The PDK used here is IHP SG13G2 with a modified .lib file: the timing, capacitance and power values were changed, while the .lef, .gds and wire RC files are unchanged. All results below are for the modified .lib, and differ from what the original PDK gives.

## src/rtl/pixel_pkg.sv

```systemverilog
// Shared constants, control opcodes and frame-tick helper for the sprite compositor.
// Optional SPRITE_COLLIDE_EN support lives in multi_sprite_compositor.
package pixel_pkg;

  localparam int H_DISPLAY = 640;
  localparam int V_DISPLAY = 480;

  typedef enum logic [1:0] {
    OP_SOLID = 2'd0,
    OP_HOLD  = 2'd1,
    OP_MODE  = 2'd2,
    OP_AUTO  = 2'd3
  } op_e;

  localparam logic [3:0] BG_SOLID     = 4'd0;
  localparam logic [3:0] BG_HSTRIPE   = 4'd1;
  localparam logic [3:0] BG_VSTRIPE   = 4'd2;
  localparam logic [3:0] BG_SX_ADD    = 4'd3;
  localparam logic [3:0] BG_SX_SUB    = 4'd4;
  localparam logic [3:0] BG_SY_ADD    = 4'd5;
  localparam logic [3:0] BG_SY_SUB    = 4'd6;
  localparam logic [3:0] BG_XY_ADD    = 4'd7;
  localparam logic [3:0] BG_XY_SX_SUB = 4'd8;
  localparam logic [3:0] BG_XY_SY_SUB = 4'd9;
  localparam logic [3:0] BG_XY_SUB    = 4'd10;

  function automatic logic frame_tick(
    input logic [9:0] vpos,
    input logic [9:0] prev_vpos
  );
    return (vpos == 10'd0) && (prev_vpos != 10'd0);
  endfunction

endpackage

```

## src/rtl/sprite_mover.sv

```systemverilog
// One bouncing sprite: position/direction state advanced once per frame tick.
// edge_hit flags a tick on which either axis reverses.
module sprite_mover
  import pixel_pkg::*;
#(
  parameter int         SPRITE_SIZE = 64,
  parameter logic [9:0] INIT_LEFT   = 10'd32,
  parameter logic [9:0] INIT_TOP    = 10'd32,
  parameter logic       INIT_DY_POS = 1'b0
) (
  input  logic       clk,
  input  logic       rst,
  input  logic       tick,
  output logic [9:0] left,
  output logic [9:0] top,
  output logic       edge_hit
);

  localparam logic [9:0] X_MAX = 10'(H_DISPLAY - SPRITE_SIZE - 1);
  localparam logic [9:0] Y_MAX = 10'(V_DISPLAY - SPRITE_SIZE - 1);

  logic dx_pos;
  logic dy_pos;
  logic hit_x;
  logic hit_y;

  assign hit_x = dx_pos ? (left == X_MAX) : (left == 10'd1);
  assign hit_y = dy_pos ? (top == Y_MAX) : (top == 10'd1);
  assign edge_hit = tick & (hit_x | hit_y);

  // step uses the pre-tick direction; the flip takes effect next tick
  always_ff @(posedge clk) begin
    if (rst) begin
      left   <= INIT_LEFT;
      top    <= INIT_TOP;
      dx_pos <= 1'b1;
      dy_pos <= INIT_DY_POS;
    end else if (tick) begin
      left <= dx_pos ? left + 10'd1 : left - 10'd1;
      top  <= dy_pos ? top + 10'd1 : top - 10'd1;
      if (hit_x) dx_pos <= ~dx_pos;
      if (hit_y) dy_pos <= ~dy_pos;
    end
  end

endmodule

```

## src/rtl/multi_sprite_compositor.sv

```systemverilog
// Composites NUM_SPRITES bouncing sprites over a selectable background.
// Define SPRITE_COLLIDE_EN to add the sticky collision output.
module multi_sprite_compositor
  import pixel_pkg::*;
#(
  parameter int NUM_SPRITES = 4,
  parameter int SPRITE_SIZE = 64,
  parameter int COLOR_BITS  = 2,
  parameter logic [3*COLOR_BITS-1:0] TRANSPARENT = '0,
  localparam int AW = $clog2(SPRITE_SIZE),
  localparam int CW = 3 * COLOR_BITS
) (
  input  logic                        clk,
  input  logic                        rst,
  input  logic [9:0]                  hpos,
  input  logic [9:0]                  vpos,
  input  logic                        visible,
  input  logic [7:0]                  vga_control,
  output logic [NUM_SPRITES*2*AW-1:0] sprite_addr,
  input  logic [NUM_SPRITES*CW-1:0]   sprite_rgb,
  output logic [COLOR_BITS-1:0]       R,
  output logic [COLOR_BITS-1:0]       G,
  output logic [COLOR_BITS-1:0]       B,
  output logic [3:0]                  bounce_count
`ifdef SPRITE_COLLIDE_EN
  ,
  output logic                        collision
`endif
);

  logic [9:0] prev_vpos;
  logic       tick;
  logic [9:0] scroll;
  logic [3:0] mode;
  logic [CW-1:0] solid;
  op_e        op;

  logic [9:0] left [NUM_SPRITES];
  logic [9:0] top  [NUM_SPRITES];
  logic [NUM_SPRITES-1:0] hit;
  logic [NUM_SPRITES-1:0] in_s0;
  logic [NUM_SPRITES-1:0] in_s1;
  logic [NUM_SPRITES-1:0] opaque;
  logic          vis_s1;
  logic [CW-1:0] bg;
  logic [CW-1:0] bg_s1;
  logic [CW-1:0] pix;

  logic [9:0] sx;
  logic [9:0] sy;
  logic [9:0] coord;
  logic       lsb;
  logic       use_solid;
  logic       unused_bits;

  assign tick = frame_tick(vpos, prev_vpos);
  assign op = op_e'(vga_control[7:6]);
  assign unused_bits = ^{coord, vga_control};

  for (genvar i = 0; i < NUM_SPRITES; i++) begin : g_sprite
    logic [9:0] off_x;
    logic [9:0] off_y;

    sprite_mover #(
      .SPRITE_SIZE(SPRITE_SIZE),
      .INIT_LEFT  (10'(32 + 96 * i)),
      .INIT_TOP   (10'(32 + 64 * i)),
      .INIT_DY_POS(1'(i % 2))
    ) u_mover (
      .clk     (clk),
      .rst     (rst),
      .tick    (tick),
      .left    (left[i]),
      .top     (top[i]),
      .edge_hit(hit[i])
    );

    assign off_x = hpos - left[i];
    assign off_y = vpos - top[i];
    assign in_s0[i] = (off_x[9:AW] == '0) && (off_y[9:AW] == '0);
    assign sprite_addr[i*2*AW +: 2*AW] = {off_y[AW-1:0], off_x[AW-1:0]};
  end

  always_ff @(posedge clk) begin
    if (rst) begin
      prev_vpos    <= '0;
      bounce_count <= '0;
      scroll       <= '0;
      mode         <= BG_SOLID;
      solid        <= '1;
    end else begin
      prev_vpos <= vpos;
      if (tick) scroll <= scroll + 10'd1;
      // one count per tick no matter how many sprites hit
      if (tick && (hit != '0))
        bounce_count <= (bounce_count == 4'd10) ? 4'd0 : bounce_count + 4'd1;
      unique case (op)
        OP_SOLID: solid <= CW'(vga_control[5:0]);
        OP_HOLD:  ;
        OP_MODE:  mode <= vga_control[3:0];
        OP_AUTO:  mode <= bounce_count;
      endcase
    end
  end

  always_comb begin
    sx = hpos + scroll;
    sy = vpos + scroll;
    if (mode == BG_SX_SUB || mode == BG_XY_SX_SUB || mode == BG_XY_SUB)
      sx = hpos - scroll;
    if (mode == BG_SY_SUB || mode == BG_XY_SY_SUB || mode == BG_XY_SUB)
      sy = vpos - scroll;
    coord = '0;
    lsb = 1'b0;
    use_solid = 1'b0;
    case (mode)
      BG_HSTRIPE: begin
        coord = hpos;
        lsb = vpos[1];
      end
      BG_VSTRIPE: begin
        coord = vpos;
        lsb = hpos[1];
      end
      BG_SX_ADD, BG_SX_SUB: begin
        coord = sx;
        lsb = vpos[2];
      end
      BG_SY_ADD, BG_SY_SUB: begin
        coord = sy;
        lsb = vpos[2];
      end
      BG_XY_ADD, BG_XY_SX_SUB, BG_XY_SY_SUB, BG_XY_SUB: begin
        coord = sy;
        lsb = sx[2];
      end
      BG_SOLID: use_solid = 1'b1;
      default:  use_solid = 1'b1;
    endcase
    bg = solid;
    // channel c MSB from coord bit 5+c, lower bits replicate lsb
    if (!use_solid) begin
      for (int c = 0; c < 3; c++) begin
        for (int b = 0; b < COLOR_BITS; b++) begin
          bg[(2-c)*COLOR_BITS + b] =
            (b == COLOR_BITS - 1) ? coord[5+c] : lsb;
        end
      end
    end
  end

  always_ff @(posedge clk) begin
    if (rst) begin
      in_s1  <= '0;
      vis_s1 <= 1'b0;
      bg_s1  <= '0;
    end else begin
      in_s1  <= in_s0;
      vis_s1 <= visible;
      bg_s1  <= bg;
    end
  end

  // walk from lowest priority up so sprite 0 wins
  always_comb begin
    pix = bg_s1;
    opaque = '0;
    for (int i = NUM_SPRITES - 1; i >= 0; i--) begin
      opaque[i] = in_s1[i] && (sprite_rgb[i*CW +: CW] != TRANSPARENT);
      if (opaque[i]) pix = sprite_rgb[i*CW +: CW];
    end
    if (!vis_s1) pix = '0;
  end

  always_ff @(posedge clk) begin
    if (rst) {R, G, B} <= '0;
    else     {R, G, B} <= pix;
  end

`ifdef SPRITE_COLLIDE_EN
  logic multi;
  assign multi = vis_s1 &&
    ((opaque & (opaque - NUM_SPRITES'(1))) != '0);

  always_ff @(posedge clk) begin
    if (rst)        collision <= 1'b0;
    else if (multi) collision <= 1'b1;
    else if (tick)  collision <= 1'b0;
  end
`endif

endmodule
```

## config.mk

```make
export PLATFORM = ihp-sg13g2
export DESIGN_NAME = multi_sprite_compositor
export DESIGN_NICKNAME = d
export VERILOG_FILES = /design/src/rtl/pixel_pkg.sv /design/src/rtl/sprite_mover.sv /design/src/rtl/multi_sprite_compositor.sv
export SDC_FILE = /design/constraint.sdc
export NUM_CORES = 1
export LEC_CHECK = 0
export BUFFER_PORTS_ARGS = -buffer_cell sg13g2_buf_2
export CORE_ASPECT_RATIO = 0.6
export CORE_MARGIN = 25
export CORE_UTILIZATION = 33
export CTS_CLUSTER_SIZE = 5
export DETAILED_ROUTE_END_ITERATION = 10
export LIB_FILES = /design/modified/sg13g2_stdcell_typ_1p20V_25C.lib
export PLACE_DENSITY_LB_ADDON = 0.3
export SYNTH_ARGS = -nofsm -noshare
export SYNTH_HDL_FRONTEND = slang
export SYNTH_SLANG_ARGS = --single-unit
export TNS_END_PERCENT = 30
```

## constraint.sdc

```tcl
create_clock -name clk -period 3.3 [get_ports clk]
set_input_delay 0.165 -clock clk [delete_from_list [all_inputs] [get_ports clk]]
set_output_delay 0.165 -clock clk [all_outputs]
set_load 0.02 [all_outputs]
```

## ihp-sg13g2_excerpts/config.mk

```make
# Some lines of ihp-sg13g2/config.mk
# A value set with ?= is a default, which the design's own settings replace.
export DONT_USE_CELLS += \
sg13g2_lgcp_1 \
sg13g2_sighold \
sg13g2_slgcp_1 \
sg13g2_dfrbp_2
export CORE_MARGIN ?= 17.5
export PLACE_DENSITY ?= 0.65
export MIN_ROUTING_LAYER    ?= Metal2
export MAX_ROUTING_LAYER    ?= Metal5
```

## ihp-sg13g2_excerpts/tech.lef

```lef
# Some lines of ihp-sg13g2/lef/sg13g2_tech.lef
LAYER Metal2
  TYPE ROUTING ;
  DIRECTION VERTICAL ;
  PITCH 0.48 ;
  WIDTH 0.20 ;
END Metal2
LAYER Metal3
  TYPE ROUTING ;
  DIRECTION HORIZONTAL ;
  PITCH 0.42 ;
  WIDTH 0.20 ;
END Metal3
LAYER Metal4
  TYPE ROUTING ;
  DIRECTION VERTICAL ;
  PITCH 0.48 ;
  WIDTH 0.20 ;
END Metal4
LAYER Metal5
  TYPE ROUTING ;
  DIRECTION HORIZONTAL ;
  PITCH 0.42 ;
  WIDTH 0.20 ;
END Metal5
# Some lines of ihp-sg13g2/lef/sg13g2_stdcell.lef
SITE CoreSite
  CLASS CORE ;
  SIZE 0.48 BY 3.78 ;
END CoreSite
```

## ihp-sg13g2_excerpts/setRC.tcl

```tcl
# Some lines of ihp-sg13g2/setRC.tcl
# Resistance in kohm and capacitance in pF, per um of wire. Final timing uses extracted values instead.
set_layer_rc -layer Metal2 -resistance 2.53519E-03 -capacitance 1.69121E-04
set_layer_rc -layer Metal3 -resistance 1.54329E-03 -capacitance 1.82832E-04
set_layer_rc -layer Metal4 -resistance 6.31424E-04 -capacitance 1.66454E-04
set_layer_rc -layer Metal5 -resistance 6.84051E-04 -capacitance 8.57431E-05
set_wire_rc -signal -resistance 2.07259E-03 -capacitance 1.73072E-04
set_wire_rc -clock -resistance 2.48603E-03 -capacitance 1.44812E-04
```

## ihp-sg13g2_excerpts/modified/cells.lib

```liberty
/* modified .lib: these are not the original PDK's values */
/* Excerpt of the modified library that the flow read. It holds, for a selection of cell families,
   the type with the most instances after synthesis of the first run. Some cells of the worst setup
   path after layout of the first run are included. Delay tables are given for some arcs of that
   path, cut to the rows and columns near its slews and loads. Of an arc's conditions, only those
   that set its delay on the path are kept. The other tables are samples, cut to their first index
   points. Everything else is left out. */
/* /design/modified/sg13g2_stdcell_typ_1p20V_25C.lib (modified) */
library (sg13g2_stdcell_typ_1p20V_25C) {
  delay_model : table_lookup;
  capacitive_load_unit (1,pf);
  leakage_power_unit : "1pW";
  time_unit : "1ns";
  voltage_unit : "1V";
  nom_voltage : 1.2;
  power_lut_template (POWER_7x7ds1) {
    variable_1 : input_transition_time;
    variable_2 : total_output_net_capacitance;
  }
  lu_table_template (TIMING_DELAY_7x7ds1) {
    variable_1 : input_net_transition;
    variable_2 : total_output_net_capacitance;
  }
  power_lut_template (passive_POWER_7x1ds1) {
    variable_1 : input_transition_time;
  }
  cell (sg13g2_a21oi_1) {
    area : 9.072;
    cell_leakage_power : 121.346;
    pin (Y) {
      direction : "output";
      function : "!((A1*A2)+B1)";
    }
    pin (A1) {
      direction : "input";
      capacitance : 0.00343587;
      rise_capacitance : 0.00340395;
      fall_capacitance : 0.00346779;
    }
    pin (A2) {
      direction : "input";
      capacitance : 0.00347642;
      rise_capacitance : 0.00352923;
      fall_capacitance : 0.0034236;
    }
    pin (B1) {
      direction : "input";
      capacitance : 0.00328125;
      rise_capacitance : 0.00336163;
      fall_capacitance : 0.00320088;
    }
  }
  cell (sg13g2_a221oi_1) {
    area : 14.5152;
    pin (Y) {
      direction : "output";
      function : "!((A1*A2)+(B1*B2)+C1)";
      timing () {
        related_pin : "B1";
        timing_sense : negative_unate;
        timing_type : combinational;
        when : "(A1 * !A2 * B2 * !C1)";
        cell_rise (TIMING_DELAY_7x7ds1) {
          index_1 ("0.0186, 0.0966");
          index_2 ("0.0234, 0.039");
          values ( \
            "0.2044, 0.299313", \
            "0.224906, 0.32023" \
          );
        }
      }
    }
    pin (A1) {
      direction : "input";
      capacitance : 0.00338187;
      rise_capacitance : 0.00335302;
      fall_capacitance : 0.00341071;
    }
    pin (A2) {
      direction : "input";
      capacitance : 0.00342282;
      rise_capacitance : 0.00347787;
      fall_capacitance : 0.00336778;
    }
    pin (B1) {
      direction : "input";
      capacitance : 0.00333396;
      rise_capacitance : 0.00332448;
      fall_capacitance : 0.00334345;
    }
    pin (B2) {
      direction : "input";
      capacitance : 0.00344347;
      rise_capacitance : 0.00351718;
      fall_capacitance : 0.00336977;
    }
    pin (C1) {
      direction : "input";
      capacitance : 0.00325573;
      rise_capacitance : 0.00334404;
      fall_capacitance : 0.00316741;
    }
  }
  cell (sg13g2_and2_1) {
    area : 9.072;
    cell_leakage_power : 151.371;
    pin (X) {
      direction : "output";
      function : "(A*B)";
    }
    pin (A) {
      direction : "input";
      capacitance : 0.0029748;
      rise_capacitance : 0.00297691;
      fall_capacitance : 0.00297267;
    }
    pin (B) {
      direction : "input";
      capacitance : 0.00296726;
      rise_capacitance : 0.00302971;
      fall_capacitance : 0.00290481;
    }
  }
  cell (sg13g2_and3_2) {
    area : 12.7008;
    pin (X) {
      direction : "output";
      function : "(A*B*C)";
      timing () {
        related_pin : "C";
        timing_sense : positive_unate;
        timing_type : combinational;
        cell_rise (TIMING_DELAY_7x7ds1) {
          index_1 ("0.0186, 0.0966, 0.174");
          index_2 ("0.001, 0.0468, 0.078");
          values ( \
            "0.0712563, 0.121935, 0.14769", \
            "0.0883688, 0.139205, 0.165168", \
            "0.101412, 0.152957, 0.178966" \
          );
        }
      }
    }
    pin (A) {
      direction : "input";
      capacitance : 0.00298872;
      rise_capacitance : 0.00298435;
      fall_capacitance : 0.00299308;
    }
    pin (B) {
      direction : "input";
      capacitance : 0.00295303;
      rise_capacitance : 0.00300787;
      fall_capacitance : 0.0028982;
    }
    pin (C) {
      direction : "input";
      capacitance : 0.00295757;
      rise_capacitance : 0.00302557;
      fall_capacitance : 0.00288957;
    }
  }
  cell (sg13g2_buf_1) {
    area : 7.2576;
    cell_leakage_power : 133.484;
    pin (X) {
      direction : "output";
      function : "A";
      timing () {
        related_pin : "A";
        timing_sense : positive_unate;
        timing_type : combinational;
        cell_fall (TIMING_DELAY_7x7ds1) {
          index_1 ("0.0966, 0.174");
          index_2 ("0.001, 0.0234, 0.039");
          values ( \
            "0.0521436, 0.086703, 0.108022", \
            "0.0643068, 0.099713, 0.121098" \
          );
        }
      }
    }
    pin (A) {
      direction : "input";
      capacitance : 0.00276134;
      rise_capacitance : 0.00279713;
      fall_capacitance : 0.00272554;
    }
  }
  cell (sg13g2_dfrbpq_1) {
    area : 48.9888;
    cell_leakage_power : 648.355;
    pin (Q) {
      direction : "output";
      function : "IQ";
      timing () {
        related_pin : "CLK";
        timing_sense : non_unate;
        timing_type : rising_edge;
        cell_rise (TIMING_DELAY_7x7ds1) {
          index_1 ("0.0186, 0.0966");
          index_2 ("0.001, 0.0234, 0.039");
          values ( \
            "0.151623, 0.214909, 0.256926", \
            "0.188067, 0.251911, 0.29404" \
          );
        }
      }
    }
    pin (CLK) {
      direction : "input";
      capacitance : 0.00285277;
      rise_capacitance : 0.00305843;
      fall_capacitance : 0.00261283;
      internal_power () {
        rise_power (passive_POWER_7x1ds1) {
          index_1 ("0.0186, 0.0966, 0.174");
          values ( \
            "0.0121515, 0.0117266, 0.0117556" \
          );
        }
      }
    }
    pin (D) {
      direction : "input";
      capacitance : 0.00146221;
      rise_capacitance : 0.00145182;
      fall_capacitance : 0.00147261;
    }
    pin (RESET_B) {
      direction : "input";
      capacitance : 0.00523926;
      rise_capacitance : 0.00524949;
      fall_capacitance : 0.00523073;
    }
    ff (IQ,IQN) {
      clear : "RESET_B'";
      clocked_on : "CLK";
      next_state : "D";
    }
  }
  cell (sg13g2_inv_1) {
    area : 5.4432;
    cell_leakage_power : 81.9042;
    pin (Y) {
      direction : "output";
      function : "!(A)";
      timing () {
        related_pin : "A";
        timing_sense : negative_unate;
        timing_type : combinational;
        cell_rise (TIMING_DELAY_7x7ds1) {
          index_1 ("0.0186, 0.0966");
          index_2 ("0.001, 0.0234, 0.039");
          values ( \
            "0.0215929, 0.0891417, 0.134544", \
            "0.0418251, 0.133748, 0.180959" \
          );
        }
      }
    }
    pin (A) {
      direction : "input";
      capacitance : 0.00335492;
      rise_capacitance : 0.00341546;
      fall_capacitance : 0.00329438;
    }
  }
  cell (sg13g2_mux2_1) {
    area : 18.144;
    cell_leakage_power : 273.436;
    pin (X) {
      direction : "output";
      function : "(!S*A0)+(S*A1)";
      timing () {
        related_pin : "S";
        timing_sense : negative_unate;
        timing_type : combinational;
        when : "(A0 * !A1)";
        cell_fall (TIMING_DELAY_7x7ds1) {
          index_1 ("0.0186, 0.0966");
          index_2 ("0.001, 0.0234");
          values ( \
            "0.0873224, 0.128951", \
            "0.108355, 0.149938" \
          );
        }
      }
    }
    pin (A0) {
      direction : "input";
      capacitance : 0.00278055;
      rise_capacitance : 0.00282301;
      fall_capacitance : 0.00273808;
    }
    pin (A1) {
      direction : "input";
      capacitance : 0.00288461;
      rise_capacitance : 0.0029269;
      fall_capacitance : 0.00284232;
    }
    pin (S) {
      direction : "input";
      capacitance : 0.00505031;
      rise_capacitance : 0.00509659;
      fall_capacitance : 0.00500403;
    }
  }
  cell (sg13g2_nand2_1) {
    area : 7.2576;
    cell_leakage_power : 61.7467;
    pin (Y) {
      direction : "output";
      function : "!(A*B)";
      timing () {
        related_pin : "A";
        timing_sense : negative_unate;
        timing_type : combinational;
        cell_rise (TIMING_DELAY_7x7ds1) {
          index_1 ("0.0186, 0.0966, 0.174");
          index_2 ("0.001, 0.0234, 0.039");
          values ( \
            "0.0170385, 0.0651452, 0.097572", \
            "0.0327792, 0.0971347, 0.130718", \
            "0.0406345, 0.122481, 0.160076" \
          );
        }
      }
    }
    pin (A) {
      direction : "input";
      capacitance : 0.00285707;
      rise_capacitance : 0.00289836;
      fall_capacitance : 0.00281578;
    }
    pin (B) {
      direction : "input";
      capacitance : 0.00294834;
      rise_capacitance : 0.00306507;
      fall_capacitance : 0.0028316;
    }
  }
  cell (sg13g2_nor2_1) {
    area : 7.2576;
    cell_leakage_power : 111.947;
    pin (Y) {
      direction : "output";
      function : "!(A+B)";
      internal_power () {
        related_pin : "B";
        rise_power (POWER_7x7ds1) {
          index_1 ("0.0186, 0.0966, 0.174");
          index_2 ("0.001, 0.0234, 0.039");
          values ( \
            "0.00298437, 0.00354257, 0.00354592", \
            "0.00287292, 0.00320416, 0.00325161", \
            "0.00307879, 0.00317461, 0.00320004" \
          );
        }
      }
    }
    pin (A) {
      direction : "input";
      capacitance : 0.00337515;
      rise_capacitance : 0.00334352;
      fall_capacitance : 0.00340679;
    }
    pin (B) {
      direction : "input";
      capacitance : 0.00324016;
      rise_capacitance : 0.00332197;
      fall_capacitance : 0.00315833;
    }
  }
  cell (sg13g2_nor2b_1) {
    area : 9.072;
    pin (Y) {
      direction : "output";
      function : "!(A+!B_N)";
      timing () {
        related_pin : "B_N";
        timing_sense : positive_unate;
        timing_type : combinational;
        cell_rise (TIMING_DELAY_7x7ds1) {
          index_1 ("0.0186, 0.0966, 0.174");
          index_2 ("0.0234, 0.039, 0.0648");
          values ( \
            "0.128015, 0.184586, 0.278058", \
            "0.149301, 0.206045, 0.299612", \
            "0.162997, 0.219721, 0.313356" \
          );
        }
      }
    }
    pin (A) {
      direction : "input";
      capacitance : 0.00324506;
      rise_capacitance : 0.00332709;
      fall_capacitance : 0.00316303;
    }
    pin (B_N) {
      direction : "input";
      capacitance : 0.00251518;
      rise_capacitance : 0.0025487;
      fall_capacitance : 0.00248167;
    }
  }
  cell (sg13g2_o21ai_1) {
    area : 9.072;
    cell_leakage_power : 83.5824;
    pin (Y) {
      direction : "output";
      function : "!((A1+A2)*B1)";
      timing () {
        related_pin : "A1";
        timing_sense : negative_unate;
        timing_type : combinational;
        cell_fall (TIMING_DELAY_7x7ds1) {
          index_1 ("0.0186, 0.0966, 0.174");
          index_2 ("0.001, 0.0234");
          values ( \
            "0.0268788, 0.0820027", \
            "0.0424631, 0.102402", \
            "0.0521339, 0.119653" \
          );
        }
      }
    }
    pin (A1) {
      direction : "input";
      capacitance : 0.00394471;
      rise_capacitance : 0.00405309;
      fall_capacitance : 0.00383634;
    }
    pin (A2) {
      direction : "input";
      capacitance : 0.0039085;
      rise_capacitance : 0.00412722;
      fall_capacitance : 0.00368978;
    }
    pin (B1) {
      direction : "input";
      capacitance : 0.00375527;
      rise_capacitance : 0.00386056;
      fall_capacitance : 0.00364998;
    }
  }
  cell (sg13g2_or3_1) {
    area : 12.7008;
    cell_leakage_power : 85.3461;
    pin (X) {
      direction : "output";
      function : "(A+B+C)";
      timing () {
        related_pin : "B";
        timing_sense : positive_unate;
        timing_type : combinational;
        cell_rise (TIMING_DELAY_7x7ds1) {
          index_1 ("0.174, 0.3294");
          index_2 ("0.001, 0.0234");
          values ( \
            "0.0999555, 0.154162", \
            "0.129447, 0.185498" \
          );
        }
      }
    }
    pin (A) {
      direction : "input";
      capacitance : 0.00233481;
      rise_capacitance : 0.00234433;
      fall_capacitance : 0.00232529;
    }
    pin (B) {
      direction : "input";
      capacitance : 0.00227487;
      rise_capacitance : 0.00230794;
      fall_capacitance : 0.00224179;
    }
    pin (C) {
      direction : "input";
      capacitance : 0.00216277;
      rise_capacitance : 0.00224945;
      fall_capacitance : 0.0020761;
    }
  }
  cell (sg13g2_tiehi) {
    area : 7.2576;
    cell_leakage_power : 58.6468;
    pin (L_HI) {
      direction : "output";
      function : "1";
    }
  }
  cell (sg13g2_xnor2_1) {
    area : 14.5152;
    cell_leakage_power : 192.819;
    pin (Y) {
      direction : "output";
      function : "!(A^B)";
      timing () {
        related_pin : "A";
        timing_sense : non_unate;
        timing_type : combinational;
        cell_rise (TIMING_DELAY_7x7ds1) {
          index_1 ("0.0186, 0.0966, 0.174");
          index_2 ("0.001, 0.0234");
          values ( \
            "0.0331816, 0.113713", \
            "0.0499821, 0.133336", \
            "0.0604188, 0.150284" \
          );
        }
      }
      internal_power () {
        related_pin : "B";
        rise_power (POWER_7x7ds1) {
          index_1 ("0.0186, 0.0966");
          index_2 ("0.001, 0.0234, 0.039");
          values ( \
            "0.0100229, 0.00998122, 0.00975382", \
            "0.00959801, 0.00979665, 0.00974838" \
          );
        }
      }
    }
    pin (A) {
      direction : "input";
      capacitance : 0.00579044;
      rise_capacitance : 0.00582463;
      fall_capacitance : 0.00575626;
    }
    pin (B) {
      direction : "input";
      capacitance : 0.00524096;
      rise_capacitance : 0.0052629;
      fall_capacitance : 0.00521902;
    }
  }
}
```

(results with the modified .lib)
### Word-level counts from Yosys, hierarchy flattened

Cells that the tools add are included.

* $add $sub $neg: 30
* eq/ne operators: 29
* muxes and demuxes: 27
* bitwise logic cells: 17
* reduce and logical (&&, ||, !) cells: 45

Operators with widths (count)
* adder 10 x 1 -> 10 bit, second input constant: 9
* == test 10 x 1 -> 1 bit, second input constant: 8
* 2-to-1 mux 10 bit: 8
* subtractor 10 x 1 -> 10 bit, second input constant: 8
* subtractor 10 bit: 8
* == test 10 bit, second input constant: 4
* == test 10 x 9 -> 1 bit, second input constant: 4
* zero test 4 bit: 8
* one-hot mux 8 bit (4 select lines): 1
* 2-to-1 mux 6 bit: 5
* nonzero test 6 bit: 4
* adder 8 bit: 2
* == test 4 x 3 -> 1 bit, second input constant: 4
* == test 4 bit, second input constant: 4
* 2-to-1 mux 8 bit: 2
* AND reduction 2 bit: 8
* subtractor 8 bit: 2
* logical AND 1 bit: 10
* zero test 10 bit: 1
* nonzero test 10 bit: 1
* OR reduction 10 bit: 1
* inverter 1 bit: 9
* == test 4 x 2 -> 1 bit, second input constant: 2
* 2-to-1 mux 1 bit: 8
* 15 further kinds: 27

* bits in registers: 139
* output and inout bits: 58

### Depth between registers and ports, before layout

Gate-level depths: netlist of the first run.

* depth in word-level cells: 6
* mapped depth: 15
* gate-level depth less buffers: 10

### Cells and area by module

A second synthesis of the first run with hierarchy kept.

* cells, all modules: 1630
* area, all modules: 21892.9 µm²

Modules (own cells, without submodules)
* multi_sprite_compositor: times used 1, cells each 967, area an instance 11440.8 µm², sequential area each 2400.5 µm²
* sprite_mover (g_sprite[2].u_mover): times used 1, cells each 168, area an instance 2652.5 µm², sequential area each 1077.8 µm²
* sprite_mover (g_sprite[1].u_mover): times used 1, cells each 168, area an instance 2645.2 µm², sequential area each 1077.8 µm²
* sprite_mover (g_sprite[3].u_mover): times used 1, cells each 168, area an instance 2632.5 µm², sequential area each 1077.8 µm²
* sprite_mover (g_sprite[0].u_mover): times used 1, cells each 159, area an instance 2521.8 µm², sequential area each 1077.8 µm²

### Worst setup path before layout of the first run

OpenSTA, ideal clock, no wires.

* kind: in2reg
* from: input port hpos[0]
* to: register in_s1[0]
* library setup time: 0.121 ns
* data arrival time: 1.087 ns
* slack: 2.092 ns
* cell stages on the path: 13
* buffers on the path: 3
* cells stage by stage: buf_8 nand2b_2 o21ai_1 a21oi_2 nor2_1 o21ai_1 buf_4 a221oi_1 or4_1 buf_4 mux2_1 or4_1 nor4_2

* longest elaborated chain between the ends: 3

RTL lines
* from (decl): line multi_sprite_compositor.sv:15 `input logic [9:0] hpos,`
* subtractor 10 bit: line multi_sprite_compositor.sv:78 `assign off_x = hpos - left[i];`
* zero test 4 bit: line multi_sprite_compositor.sv:80 `assign in_s0[i] = (off_x[9:AW] == '0) && (off_y[9:AW] == '0);`
* logical AND 1 bit: line multi_sprite_compositor.sv:80
* to (signal assigned): line multi_sprite_compositor.sv:158 `in_s1 <= in_s0;`
* to (decl): line multi_sprite_compositor.sv:42 `logic [NUM_SPRITES-1:0] in_s1;`

No other way between the ends.
A chain may end at the register's enable or synchronous reset.

### Worst setup path in the final report of the first run

* from: register mode[3]
* to: register bg_s1[1]

* longest elaborated chain between the ends: 6
* elaborated cells between the ends (all ways): 21

RTL lines
* from (decl): line multi_sprite_compositor.sv:34 `logic [3:0] mode;`
* from (signal assigned): line multi_sprite_compositor.sv:100 `OP_MODE: mode <= vga_control[3:0];`
* from (signal assigned): line multi_sprite_compositor.sv:101 `OP_AUTO: mode <= bounce_count;`
* == test 4 x 3 -> 1 bit (tied with other cells): line multi_sprite_compositor.sv:109, multi_sprite_compositor.sv:116
* logical OR 1 bit, on equally long branches (2 in series): line multi_sprite_compositor.sv:109, multi_sprite_compositor.sv:111
* 2-to-1 mux 8 bit, on equally long branches: line multi_sprite_compositor.sv:109, multi_sprite_compositor.sv:111
* one-hot mux 8 bit (4 select lines): line multi_sprite_compositor.sv:116 `case (mode)`
* 2-to-1 mux 6 bit (*): line multi_sprite_compositor.sv:142 `if (!use_solid) begin`
* to (signal assigned): line multi_sprite_compositor.sv:160 `bg_s1 <= bg;`
* to (decl): line multi_sprite_compositor.sv:46 `logic [CW-1:0] bg_s1;`

Mark *: on every way between the ends. The rest lies on a longest branch, timed or not.

### The excerpt's cells in the synthesized netlist of the first run

Instances and area
* nor2_1: count 188, area 1364.4 µm²
* xnor2_1: count 153, area 2220.8 µm²
* nand2_1: count 148, area 1074.1 µm²
* dfrbpq_1: count 137, area 6711.5 µm²
* buf_1: count 128, area 929.0 µm²
* o21ai_1: count 100, area 907.2 µm²
* a21oi_1: count 90, area 816.5 µm²
* nor2b_1: count 59, area 535.2 µm²
* inv_1: count 51, area 277.6 µm²
* a221oi_1: count 44, area 638.7 µm²
* and2_1: count 30, area 272.2 µm²
* mux2_1: count 20, area 362.9 µm²
* or3_1: count 19, area 241.3 µm²
* and3_2: count 2, area 25.4 µm²
* tiehi: count 1, area 7.3 µm²
* other types (25): count 535, area 6360.5 µm²
* all cells: count 1705, area 22744.5 µm²

### Cell delays on the worst setup path of the routed design of the first run

Loads are pin plus wire capacitance. Wire resistance can move a delay away from a plain table lookup.

* kind: reg2reg
* launch clock arrival: 0.1708 ns

Arc by arc
* dfrbpq_1: pins CLK to Q, edges rise to rise, wire delay to the input 0.0000 ns, slew at the input 0.0121 ns, fanout 4, load 0.0173 pF, cell delay 0.1946 ns
* nor2b_1: pins B_N to Y, edges rise to rise, wire delay to the input 0.0003 ns, slew at the input 0.0759 ns, fanout 8, load 0.0378 pF, cell delay 0.1956 ns
* a22oi_1: pins A2 to Y, edges rise to fall, wire delay to the input 0.0002 ns, slew at the input 0.2019 ns, fanout 7, load 0.0350 pF, cell delay 0.1888 ns
* buf_1: pins A to X, edges fall to fall, wire delay to the input 0.0004 ns, slew at the input 0.1585 ns, fanout 8, load 0.0382 pF, cell delay 0.1169 ns
* a21o_1: pins A1 to X, edges fall to fall, wire delay to the input 0.0003 ns, slew at the input 0.0758 ns, fanout 1, load 0.0042 pF, cell delay 0.0848 ns
* a221oi_1: pins B1 to Y, edges fall to rise, wire delay to the input 0.0000 ns, slew at the input 0.0208 ns, fanout 7, load 0.0302 pF, cell delay 0.2463 ns
* or3_1: pins B to X, edges rise to rise, wire delay to the input 0.0004 ns, slew at the input 0.2961 ns, fanout 1, load 0.0036 pF, cell delay 0.1297 ns
* and3_2: pins C to X, edges rise to rise, wire delay to the input 0.0000 ns, slew at the input 0.0277 ns, fanout 2, load 0.0083 pF, cell delay 0.0814 ns
* o21ai_1: pins A1 to Y, edges rise to fall, wire delay to the input 0.0000 ns, slew at the input 0.0257 ns, fanout 1, load 0.0057 pF, cell delay 0.0400 ns
* a22oi_1: pins A1 to Y, edges fall to rise, wire delay to the input 0.0000 ns, slew at the input 0.0391 ns, fanout 1, load 0.0098 pF, cell delay 0.0785 ns
* mux2_1: pins S to X, edges rise to fall, wire delay to the input 0.0002 ns, slew at the input 0.0854 ns, fanout 1, load 0.0048 pF, cell delay 0.1125 ns
* a21oi_1: pins A1 to Y, edges fall to rise, wire delay to the input 0.0000 ns, slew at the input 0.0249 ns, fanout 1, load 0.0027 pF, cell delay 0.0407 ns

* data arrival time: 1.6824 ns
* data required time: 3.3646 ns
* slack: 1.6822 ns

(results with the modified .lib)
==> impl_metrics.csv, run 1 <==
group,metric,value,unit
run_status,status,"finished, violations left",
run_status,violations,"max-fanout violations",
die,fp.dieH,253,microns
cells_and_area,layout-drive-gt1-share,11.0,%
setup_path,path_buf_inv,1,
sta,finalCritPeriodShare,49.0,%
setup_path,end_kind,"flip-flop",
setup_path,cp-start-kind,"flip-flop",
cells_and_area,fin_util,38.1,%
route,final_antenna_net_count,0,
synth,ys_ff_latch,137,
route,wl,54.7,mm
die,core_area,67800,sq um
placement,dp_cells,1864,
cells_and_area,fin_nets,1970,
route,vias,11600,
clocking,clock_latency,0.19,ns
synth,synthCells,1705,
global_route,grt_pass1_vias,11900,
synth,seq_area_frac_synth,29.5,%
synth,yosysMostFrequentCell,"nor2_1",
sta,fin_worst_skew,0.0189,ns
pwr,power.leakage,2810,nW
sta,setup_viol,0,
pwr,vdd.ir_drop.worst,0.00320,V
flow_run,cap_violations,0,
synth,yosys.area.top_type_share,29.5,%
synth,synth_largest_area_cell,"dfrbpq_1",
setup_path,critPathMostFrequentCell,"a22oi_1",
clocking,cts_resized,0,
setup_path,crit_start,"mode[3]",
die,start_util,33.6,%
placement,place_hpwl,44.2,mm
placement,placed_cell_area,23500,sq um
setup_path,reg2reg_depth,11,
sta,slew_viol_final,0,
min_path,hold_class,"input pin to flip-flop",
die,num_rows,53,
route,firstDrtPassIters,5,
setup_path,cpPeakStageDelay,0.25,ns
global_route,grt_overflow_total,0,
clocking,cts_root_buffer,"buf_16",
global_route,grtUsageTotal,7.10,%
route,wl_per_cell,28.4,microns
clocking,cts_hold_buf,0,
placement,gp_congestion,0.509,
die,fp.dieArea,98500,sq um
route,drc_errors,0,
placement,io_buffers,112,
min_path,min_path_cells,2,
synth,synth_commonest_cells,"nor2_1 (188), xnor2_1 (153), nand2_1 (148), dfrbpq_1 (137), buf_1 (128)",
sta,fmax,0.618,GHz
sta,fin_tns_setup,0,ns
die,boundaryPins,113,
sta,rsz0062_at_grt,"no",
die,nWellTaps,0,
sta,fin_crit,1.62,ns
clocking,post-cts-setup-buffers,0,
setup_path,worstReg2RegStart,"mode[3]",
setup_path,path_delay_family,"compound AO/OA/AOI/OAI gates",
setup_path,setup.worst_path.class,"flip-flop to flip-flop",
synth,yosysWarnings,1,
synth,synth_ff_type,"dfrbpq_1",
setup_path,path_cells,"nor2b_1, a22oi_1, buf_1, a21o_1, a221oi_1, or3_1, and3_2, o21ai_1, a22oi_1, mux2_1, a21oi_1",
synth,synthDistinctLibCells,40,
sta,drv_fanout,1,
setup_path,crit_cells,11,
global_route,grt_start_max_net_pins,17,
cells_and_area,syn_to_final_growth,13.6,%
pwr,total_power,5.52,mW
cells_and_area,finalNonFillerCells,1922,
sta,tightest_slew,0.357,ns
clocking,clock_path_buffers,3,
clocking,cts_sinks,137,
cells_and_area,finish.instance_area,25800,sq um
setup_path,cpMaxStageDelayCell,"a221oi_1",
route,drt-initial-drc-count,694,
cells_and_area,num_antenna_cells,0,
min_path,min-delay-start,"visible",
setup_path,cp_max_fo,8,
clocking,cts_tree,"done",
pwr,pwr_density_cell,214,nW/um^2
global_route,grt_pass1_wl,82.5,mm
synth,syn_avg_cell_area,13.3,sq um
global_route,antenna_found_initial,0,
clocking,clk_pin_slew,0.01,ns
synth,netlist_area,22700,sq um
sta,slew_headroom,85.8,%
route,viasPerCell,6.03,
synth,synth_area_leaders,"dfrbpq_1 (30%), xnor2_1 (9.8%), nor2_1 (6.0%)",
sta,hold_violations,0,
die,die_w,389,microns
clocking,htreeDepth,5,
clocking,cts_made_buffers,49,
setup_path,crit_arrival,1.68,ns
setup_path,worstPathRequired,3.36,ns
[metrics by stage]
stage | setup WS, ns | hold slack (ns)
floorplan | 2.09 | 0.233
global placement | 1.75 | 0.266
detailed placement | 1.69 | 0.264
CTS | 1.70 | 0.0409
global route | 1.61 | 0.0361
finish | 1.68 | 0.0834
[cells by family after synthesis]
logic type	synth area share, %
buffers and inverters	10.5
AND/OR/NAND/NOR	30.3
other	0.0319
XOR/XNOR	15.0
flip-flops	29.5
multiplexers	1.60
AO/OA/AOI/OAI	13.0
[worst register-to-register path: stages, from the launching register on]
cell and delay (ns):
dfrbpq_1 0.19, nor2b_1 0.20, a22oi_1 0.19, buf_1 0.12, a21o_1 0.09, a221oi_1 0.25, or3_1 0.13, and3_2 0.08
o21ai_1 0.04, a22oi_1 0.08, mux2_1 0.11, a21oi_1 0.04
[per-layer routing]
layer / global-route usage (%) / vias to the layer above / wire length (microns)
Metal4: 0.208 / 14 / 1330
Metal5: 0 / - / 87
Metal1: - / 6081 / -
Metal3: 12.9 / 231 / 27000
Metal2: 15.6 / 5271 / 26300
[cells in the final DEF (no fill, tap or decap), drive strengths merged, types with 73 or more instances in the layout]
cell | netlist | final
nand2 | 150 | 150
tiehi | 1 | 137
nor2 | 191 | 191
xnor2 | 153 | 153
buf | 207 | 288
dfrbpq | 137 | 137
nand3 | 73 | 73
a21oi | 98 | 98
xor2 | 82 | 82
o21ai | 100 | 100
[flip-flops by register name, summed over array words and instances (netlist names)]
signal	count
G	2
R	2
solid	6
B	2
mode	4
g_sprite.u_mover.left	40
g_sprite.u_mover.dx_pos	4
g_sprite.u_mover.dy_pos	4
vis_s1	1
in_s1	4
scroll	8
prev_vpos	10
bg_s1	6
bounce_count	4
g_sprite.u_mover.top	40
[where the power goes]
group / switching (mW) / internal (mW)
logic: 0.258 / 0.142
clock network: 0.872 / 1.77
registers: 0.00841 / 2.47
[area by class of cell]
| class | count | area, sq um |
|---|---|---|
| clock buffers | 58 | 2300 |
| multi-input cells | 1303 | 13600 |
| fillers | 4413 | 42000 |
| inverters | 57 | 321 |
| flip-flops and latches | 137 | 6710 |
| repair buffers | 230 | 1870 |
| tie cells | 137 | 994 |
[worst paths after layout]
path | to | slack (ns)
worst max-delay path | bg_s1[1] | 1.68
worst min-delay path | vis_s1 | 0.08
worst max register to register | bg_s1[1] | 1.68
worst min register to register | bg_s1[4] | 0.27
(Power assumes the default switching activity.)
==> inputs of run 2 (changes only) <==
Settings changed: ABC_AREA set to 1.
Clock period 3.3 ns to 1.31 ns, I/O delays scaled along.
(results with the modified .lib)
==> run 2 against run 1 <==
Net effect:
- critical path depth is 7 higher
- sequential power grew to 2.5 times the previous value
- critical path type unchanged
- cell area is 3.5% lower
- largest power group unchanged
- first-iteration DRC count is 21% lower
- non-clock buffer count is 3 lower
- the flow still finishes with violations (max-fanout violations)
- core utilization is 2.9 points higher
- sequential share of layout area is 0.96 points higher
==> impl_metrics.csv, run 2 <==
group,metric,value,unit
run_status,status,"finished, violations left",
run_status,violations,"max-fanout violations",
setup_path,crit_arrival,1.31,ns
die,fp.dieArea,90500,sq um
synth,syn_avg_cell_area,12.7,sq um
die,core_area,60800,sq um
synth,yosysWarnings,1,
flow_run,cap_violations,0,
setup_path,critPathMostFrequentCell,"nor2_2",
route,drt-initial-drc-count,547,
setup_path,rrSetupSlack,0.07,ns
pwr,p_int,11.1,mW
synth,seq_area_frac_synth,32.7,%
setup_path,path_buf_inv,2,
synth,netlist_area,20500,sq um
synth,synth_area_leaders,"dfrbpq_1 (33%), nor2_1 (10%), xnor2_1 (7.6%)",
die,num_rows,50,
clocking,clock_path_buffers,3,
min_path,min_path_cells,3,
setup_path,cp-start-kind,"flip-flop",
global_route,grt.metal2_usage,15.7,%
synth,synth_largest_area_cell,"dfrbpq_1",
min_path,min-delay-start,"sprite_rgb[5]",
placement,place_hpwl,41.5,mm
setup_path,worstPathRequired,1.39,ns
cells_and_area,final_common_cell,"nor2_1",
route,wl_per_cell,25.7,microns
synth,yosysMostFrequentCell,"nor2_1",
global_route,grt_pass1_vias,11300,
global_route,grtUsageTotal,7.25,%
sta,hold_ws,0.0462,ns
clocking,cts_made_buffers,49,
sta,slew_headroom,91.8,%
sta,rsz0062_at_grt,"no",
setup_path,path_cells,"inv_4, nor2_2, nor2_2, nor2_2, nor2_2, buf_1, nor2_2, a21oi_1, o21ai_1, nor2_2, nor3_2, nor2b_2, nor2b_2, nor2_2, xnor2_1, nor2_2, nor2_2, nor2b_2",
route,final_antenna_net_count,0,
clocking,clock_latency,0.19,ns
cells_and_area,top_regs,"g_sprite.u_mover.left: 40 flops, g_sprite.u_mover.top: 40 flops, prev_vpos: 10 flops",
global_route,grt_pass1_wl,75.9,mm
synth,synth_compound_area_share,15.1,%
cells_and_area,layout-drive-gt1-share,15.4,%
die,start_util,33.8,%
global_route,busiest_layer,"Metal2",
sta,setup_ws,0.0743,ns
cells_and_area,num_antenna_cells,0,
synth,synth_simple_gate_area_share,31.6,%
pwr,power.leakage,2440,nW
setup_path,end_kind,"flip-flop",
synth,muxShareOfSynthArea,0,%
sta,drv_fanout,1,
die,die_w,372,microns
route,vias,11000,
synth,synth_commonest_cells,"nor2_1 (289), inv_1 (161), a21oi_1 (155), dfrbpq_1 (137), o21ai_1 (129)",
cells_and_area,fin_nets,2004,
sta,fin_worst_skew,0.0194,ns
pwr,switchingPower,2.91,mW
min_path,hold_class,"input pin to flip-flop",
route,firstDrtPassIters,4,
setup_path,cp_max_fo,7,
setup_path,path_delay_family,"simple AND/OR/NAND/NOR gates",
pwr,p_clk_share,47.0,%
clocking,cts_root_buffer,"buf_16",
pwr,vdd.ir_drop.worst,0.0202,V
setup_path,cpPeakStageDelay,0.25,ns
pwr,pwr_density_cell,563,nW/um^2
setup_path,worstReg2RegStart,"mode[0]",
sta,fin_crit,1.24,ns
pwr,total_power,14.0,mW
setup_path,reg2reg_depth,18,
setup_path,crit_start,"mode[0]",
sta,tightest_slew,0.207,ns
pwr,power_frac_seq,44.5,%
synth,synth_comb_area_leader,"simple AND/OR/NAND/NOR gates",
global_route,grt_start_max_net_pins,17,
pwr,p_sw_share,20.7,%
placement,io_buffers,112,
placement,pre_cts_ws,0.0519,ns
route,wl,50.3,mm
clocking,clk_pin_slew,0.01,ns
sta,fmax,0.809,GHz
synth,synthDistinctLibCells,36,
synth,synth_ff_type,"dfrbpq_1",
setup_path,setup.worst_path.class,"flip-flop to flip-flop",
sta,slew_viol_final,0,
clocking,htreeDepth,5,
synth,synth_xor_area_share,11.2,%
clocking,cts_tree,"done",
route,viasPerCell,5.61,
sta,hold_violations,0,
die,fp.dieH,243,microns
synth,yosys.area.top_type_share,32.7,%
global_route,metal4_usage,0.0710,%
global_route,use_metal3,13.4,%
die,boundaryPins,113,
sta,fin_tns_setup,0,ns
global_route,grt_overflow_total,0,
sta,finalCritPeriodShare,94.3,%
clocking,cts_sinks,137,
cells_and_area,layout_common_cells,"nor2_1 (289), inv_1 (161), a21oi_1 (155)",
cells_and_area,syn_to_final_growth,21.3,%
pwr,power_frac_comb,8.5,%
setup_path,cpMaxStageDelayCell,"dfrbpq_1",
clocking,post-cts-setup-buffers,0,
global_route,antenna_found_initial,0,
setup_path,crit_cells,18,
sta,setup_viol,0,
cells_and_area,filler_cell_count,3871,
placement,gp_congestion,0.480,
synth,ys_ff_latch,137,
route,drc_errors,0,
die,nWellTaps,0,
synth,synthCells,1621,
==> run 2: cell count changes in the layout (fill, tap and decap cells not counted), sizes merged, moves of 18 or more <==
cell / delta
a21oi: +62
a221oi: -34
inv: +119
mux2: -20
nand2: -18
nand2b: -32
nand3: -39
nor2: +127
nor3: +60
nor4: -23
o21ai: +29
or3: -19
xnor2: -45
xor2: -32
==> run 2: area by class of cell <==
| type | instances | area [sq um] | share of cell area (%) |
|---|---|---|---|
| multi-input cells | 1221 | 11900 | 47.6 |
| flip-flops and latches | 137 | 6720 | 26.9 |
| clock buffers | 58 | 2300 | 9.24 |
| repair buffers | 227 | 2030 | 8.15 |
| inverters | 176 | 1010 | 4.07 |
| tie cells | 137 | 994 | 3.99 |
==> run 2: what timing repair did <==
action,4_1_cts,5_1_grt
endpoints found under the setup margin,0,3
hold endpoints to repair,11,2
resized for setup,0,3
hold buffers,12,2
==> run 2: worst min-delay path: stages <==
cell	delay (ns)
buf_2	0.03
inv_1	0.04
a221oi_1	0.05
==> run 2: power groups by stage <==
stage / Sequential, mW / Combinational, mW / Clock, mW
floorplan: 6.26 / 0.807 / 0
global placement: 6.26 / 1.17 / 0
detailed placement: 6.26 / 1.18 / 0
CTS: 6.24 / 1.20 / 6.68
global route: 6.24 / 1.32 / 6.89
finish: 6.24 / 1.20 / 6.60
==> run 2: worst paths after layout <==
kind / end
worst max-delay path: bg_s1[1]
worst min-delay path: R[1]
worst min register to register: bg_s1[4]
worst max register to register: bg_s1[1]
==> run 2: kinds of logic (layout without fill, tap and decap cells) <==
| family | Yosys count | after routing |
|---|---|---|
| AND/OR/NAND/NOR | 738 | 738 |
| XOR/XNOR | 158 | 158 |
| buffers and inverters | 262 | 461 |
| other | 1 | 137 |
| flip-flops | 137 | 137 |
| AO/OA/AOI/OAI | 325 | 325 |
==> run 2: per-stage QoR <==
stage | utilization [%] | cells | cell area, sq um
6_report | 41.0 | 1956 | 24900
5_1_grt | 41.0 | 1956 | 24900
4_1_cts | 41.0 | 1954 | 24900
3_5_place_dp | 36.8 | 1884 | 22400
3_3_place_gp | 36.8 | 1884 | 22400
2_1_floorplan | - | 1757 | 21500
==> run 2: layer usage <==
layer / wire (microns) / up-vias
Metal5: 0 / -
Metal4: 853 / 0
Metal3: 24800 / 170
Metal2: 24700 / 4889
Metal1: - / 5914
==> inputs of run 3 (changes only) <==
Settings changed: GPL_TIMING_DRIVEN set to 0, PLACE_DENSITY set to 0.49, PLACE_DENSITY_LB_ADDON 0.3 to unset.
Clock period 1.31 ns to 1.51 ns, I/O delays scaled along.
(results with the modified .lib)
==> run 3 against run 2 <==
Net effect:
- the run still ends with max-fanout violations unresolved
- routed wire length increased by 16%
- flip-flop and latch count unchanged
- sequential power decreased by 13%
- clock skew decreased by 0.013 ns
- largest power group unchanged
- register-to-register slack improved by 0.02 ns
- final cell count increased by 0.10%
- power decreased by 13%
==> impl_metrics.csv, run 3 (same netlist as run 2, synthesis figures left out) <==
group,metric,value,unit
sta,fin_crit,1.42,ns
setup_path,end_kind,"flip-flop",
clocking,clock_latency,0.18,ns
route,drc_errors,0,
cells_and_area,finish.instance_area,25100,sq um
die,start_util,33.8,%
route,drt-initial-drc-count,577,
cells_and_area,filler_cell_count,3957,
sta,setup_ws,0.0894,ns
clocking,cts_made_buffers,49,
flow_run,cap_violations,0,
sta,slew_headroom,89.8,%
setup_path,worstReg2RegEnd,"g_sprite[0].u_mover.top[1]",
cells_and_area,layout-drive-gt1-share,16.3,%
clocking,post-cts-setup-buffers,0,
cells_and_area,final_common_cell,"nor2_1",
global_route,grtUsageTotal,8.40,%
route,vias,11000,
run_status,violations,"max-fanout violations",
global_route,grt_pass1_wl,83.7,mm
sta,fin_tns_setup,0,ns
route,wl_per_cell,29.8,microns
cells_and_area,num_antenna_cells,0,
setup_path,worstPathRequired,1.56,ns
sta,fmax,0.704,GHz
die,boundaryPins,113,
route,final_antenna_net_count,0,
placement,io_buffers,94,
clocking,htreeDepth,5,
cells_and_area,layout_common_cells,"nor2_1 (288), inv_1 (161), a21oi_1 (155)",
clocking,cts_tree,"done",
clocking,clock_path_buffers,3,
die,nWellTaps,0,
sta,slew_viol_final,0,
min_path,hold_class,"input pin to flip-flop",
setup_path,crit_arrival,1.47,ns
die,core_area,60800,sq um
min_path,min-delay-start,"sprite_rgb[0]",
sta,setup_viol,0,
pwr,total_power,12.2,mW
global_route,antenna_found_initial,0,
placement,placed_cell_area,22700,sq um
sta,tightest_slew,0.256,ns
cells_and_area,syn_to_final_growth,22.2,%
min_path,hold_path_end,"B[0]",
setup_path,setup.worst_path.class,"flip-flop to flip-flop",
setup_path,worstReg2RegStart,"prev_vpos[6]",
setup_path,reg2reg_depth,15,
setup_path,cp_max_fo,8,
placement,place_hpwl,48.0,mm
pwr,vdd.ir_drop.worst,0.0102,V
sta,hold_ws,0.0386,ns
route,firstDrtPassIters,5,
min_path,min_path_cells,3,
route,wl,58.4,mm
clocking,clk_pin_slew,0.01,ns
global_route,grt_pass1_vias,11100,
clocking,cts_root_buffer,"buf_16",
global_route,grt_overflow_total,0,
die,fp.dieH,243,microns
die,die_w,372,microns
pwr,pwr_density_cell,486,nW/um^2
cells_and_area,seq_area,6710,sq um
cells_and_area,multi_input_area,11900,sq um
sta,fin_worst_skew,0.00666,ns
global_route,grt_start_max_net_pins,17,
setup_path,rrSetupSlack,0.09,ns
run_status,status,"finished, violations left",
cells_and_area,top_regs,"g_sprite.u_mover.left: 40 flops, g_sprite.u_mover.top: 40 flops, prev_vpos: 10 flops",
placement,gp_congestion,0.476,
cells_and_area,fin_nets,2006,
die,num_rows,50,
sta,hold_violations,0,
placement,pre_cts_ws,-0.528,ns
clocking,cts_sinks,137,
die,fp.dieArea,90500,sq um
route,viasPerCell,5.60,
sta,drv_fanout,1,
setup_path,cp-start-kind,"flip-flop",
sta,finalCritPeriodShare,94.1,%
pwr,power.leakage,2420,nW
run 3: changes by cell type in the layout (fill, tap and decap cells not counted), moves of 3 or more:
| cell | delta |
|---|---|
| buf_4 | +4 |
| dlygate4sd3_1 | -11 |
| buf_8 | +14 |
| buf_2 | +3 |
| buf_1 | -8 |
| dfrbpq_1 | +3 |
| dfrbpq_2 | -3 |
run 3: timing repair:
| item | in CTS | in global routing |
|---|---|---|
| pin swaps | 0 | 1 |
| endpoints found under the setup margin | 45 | 33 |
| resized for setup | 8 | 7 |
| hold buffers | 3 | 0 |
| hold endpoints to repair | 3 | 0 |
run 3: worst max-delay path, cell delays in order (launching register included):
cell	delay (ns)
dfrbpq_1	0.15
nor2_1	0.04
inv_1	0.03
nor3_1	0.06
and3_1	0.07
nor2_2	0.02
buf_8	0.05
buf_2	0.10
inv_4	0.06
buf_4	0.10
buf_2	0.09
buf_2	0.11
buf_1	0.13
buf_2	0.17
nor2_1	0.04
nor3_1	0.06
run 3: layout make-up:
type	instances	share of cell area (%)
inverter	176	4.05
tie	137	3.96
buffer	86	3.76
multi-input combinational	1221	47.3
sequential	137	26.7
clock buffer	58	9.18
timing repair buffer	143	5.04
run 3: worst max path at each step:
stage                             from                          end  slack (ns)  depth (start not counted)
final                     prev_vpos[6]   g_sprite[0].u_mover.top[1]        0.09                         15
after global routing      prev_vpos[6]   g_sprite[1].u_mover.top[3]      -0.001                         15
after CTS                 prev_vpos[6]              bounce_count[0]        0.02                         17
after detailed placement       vpos[2]  g_sprite[1].u_mover.left[0]       -0.53                         14
after global placement         vpos[9]  g_sprite[1].u_mover.left[0]        0.13                          9
after floorplan                mode[0]                     bg_s1[1]        0.45                         19
run 3: power by group:
group / internal (mW) / total, mW / switching, mW
Clock: 3.86 / 5.76 / 1.89
Combinational: 0.391 / 1.04 / 0.649
Sequential: 5.39 / 5.41 / 0.0186
run 3: layer usage:
layer   share of wire, %  GRT usage (%)  vias up  routed length [microns]
Metal5             0.070              0        -                       41
Metal2                48           17.7     4887                    27800
Metal1                 -              -     5908                        -
Metal4               2.0          0.170        4                     1140
Metal3                50           15.9      164                    29400
run 3: metrics by stage:
stage               util, %  instances
finish                 41.3       1958
global route           41.3       1958
CTS                    41.3       1958
detailed placement     37.4       1897
global placement       36.8       1851
floorplan                 -       1757
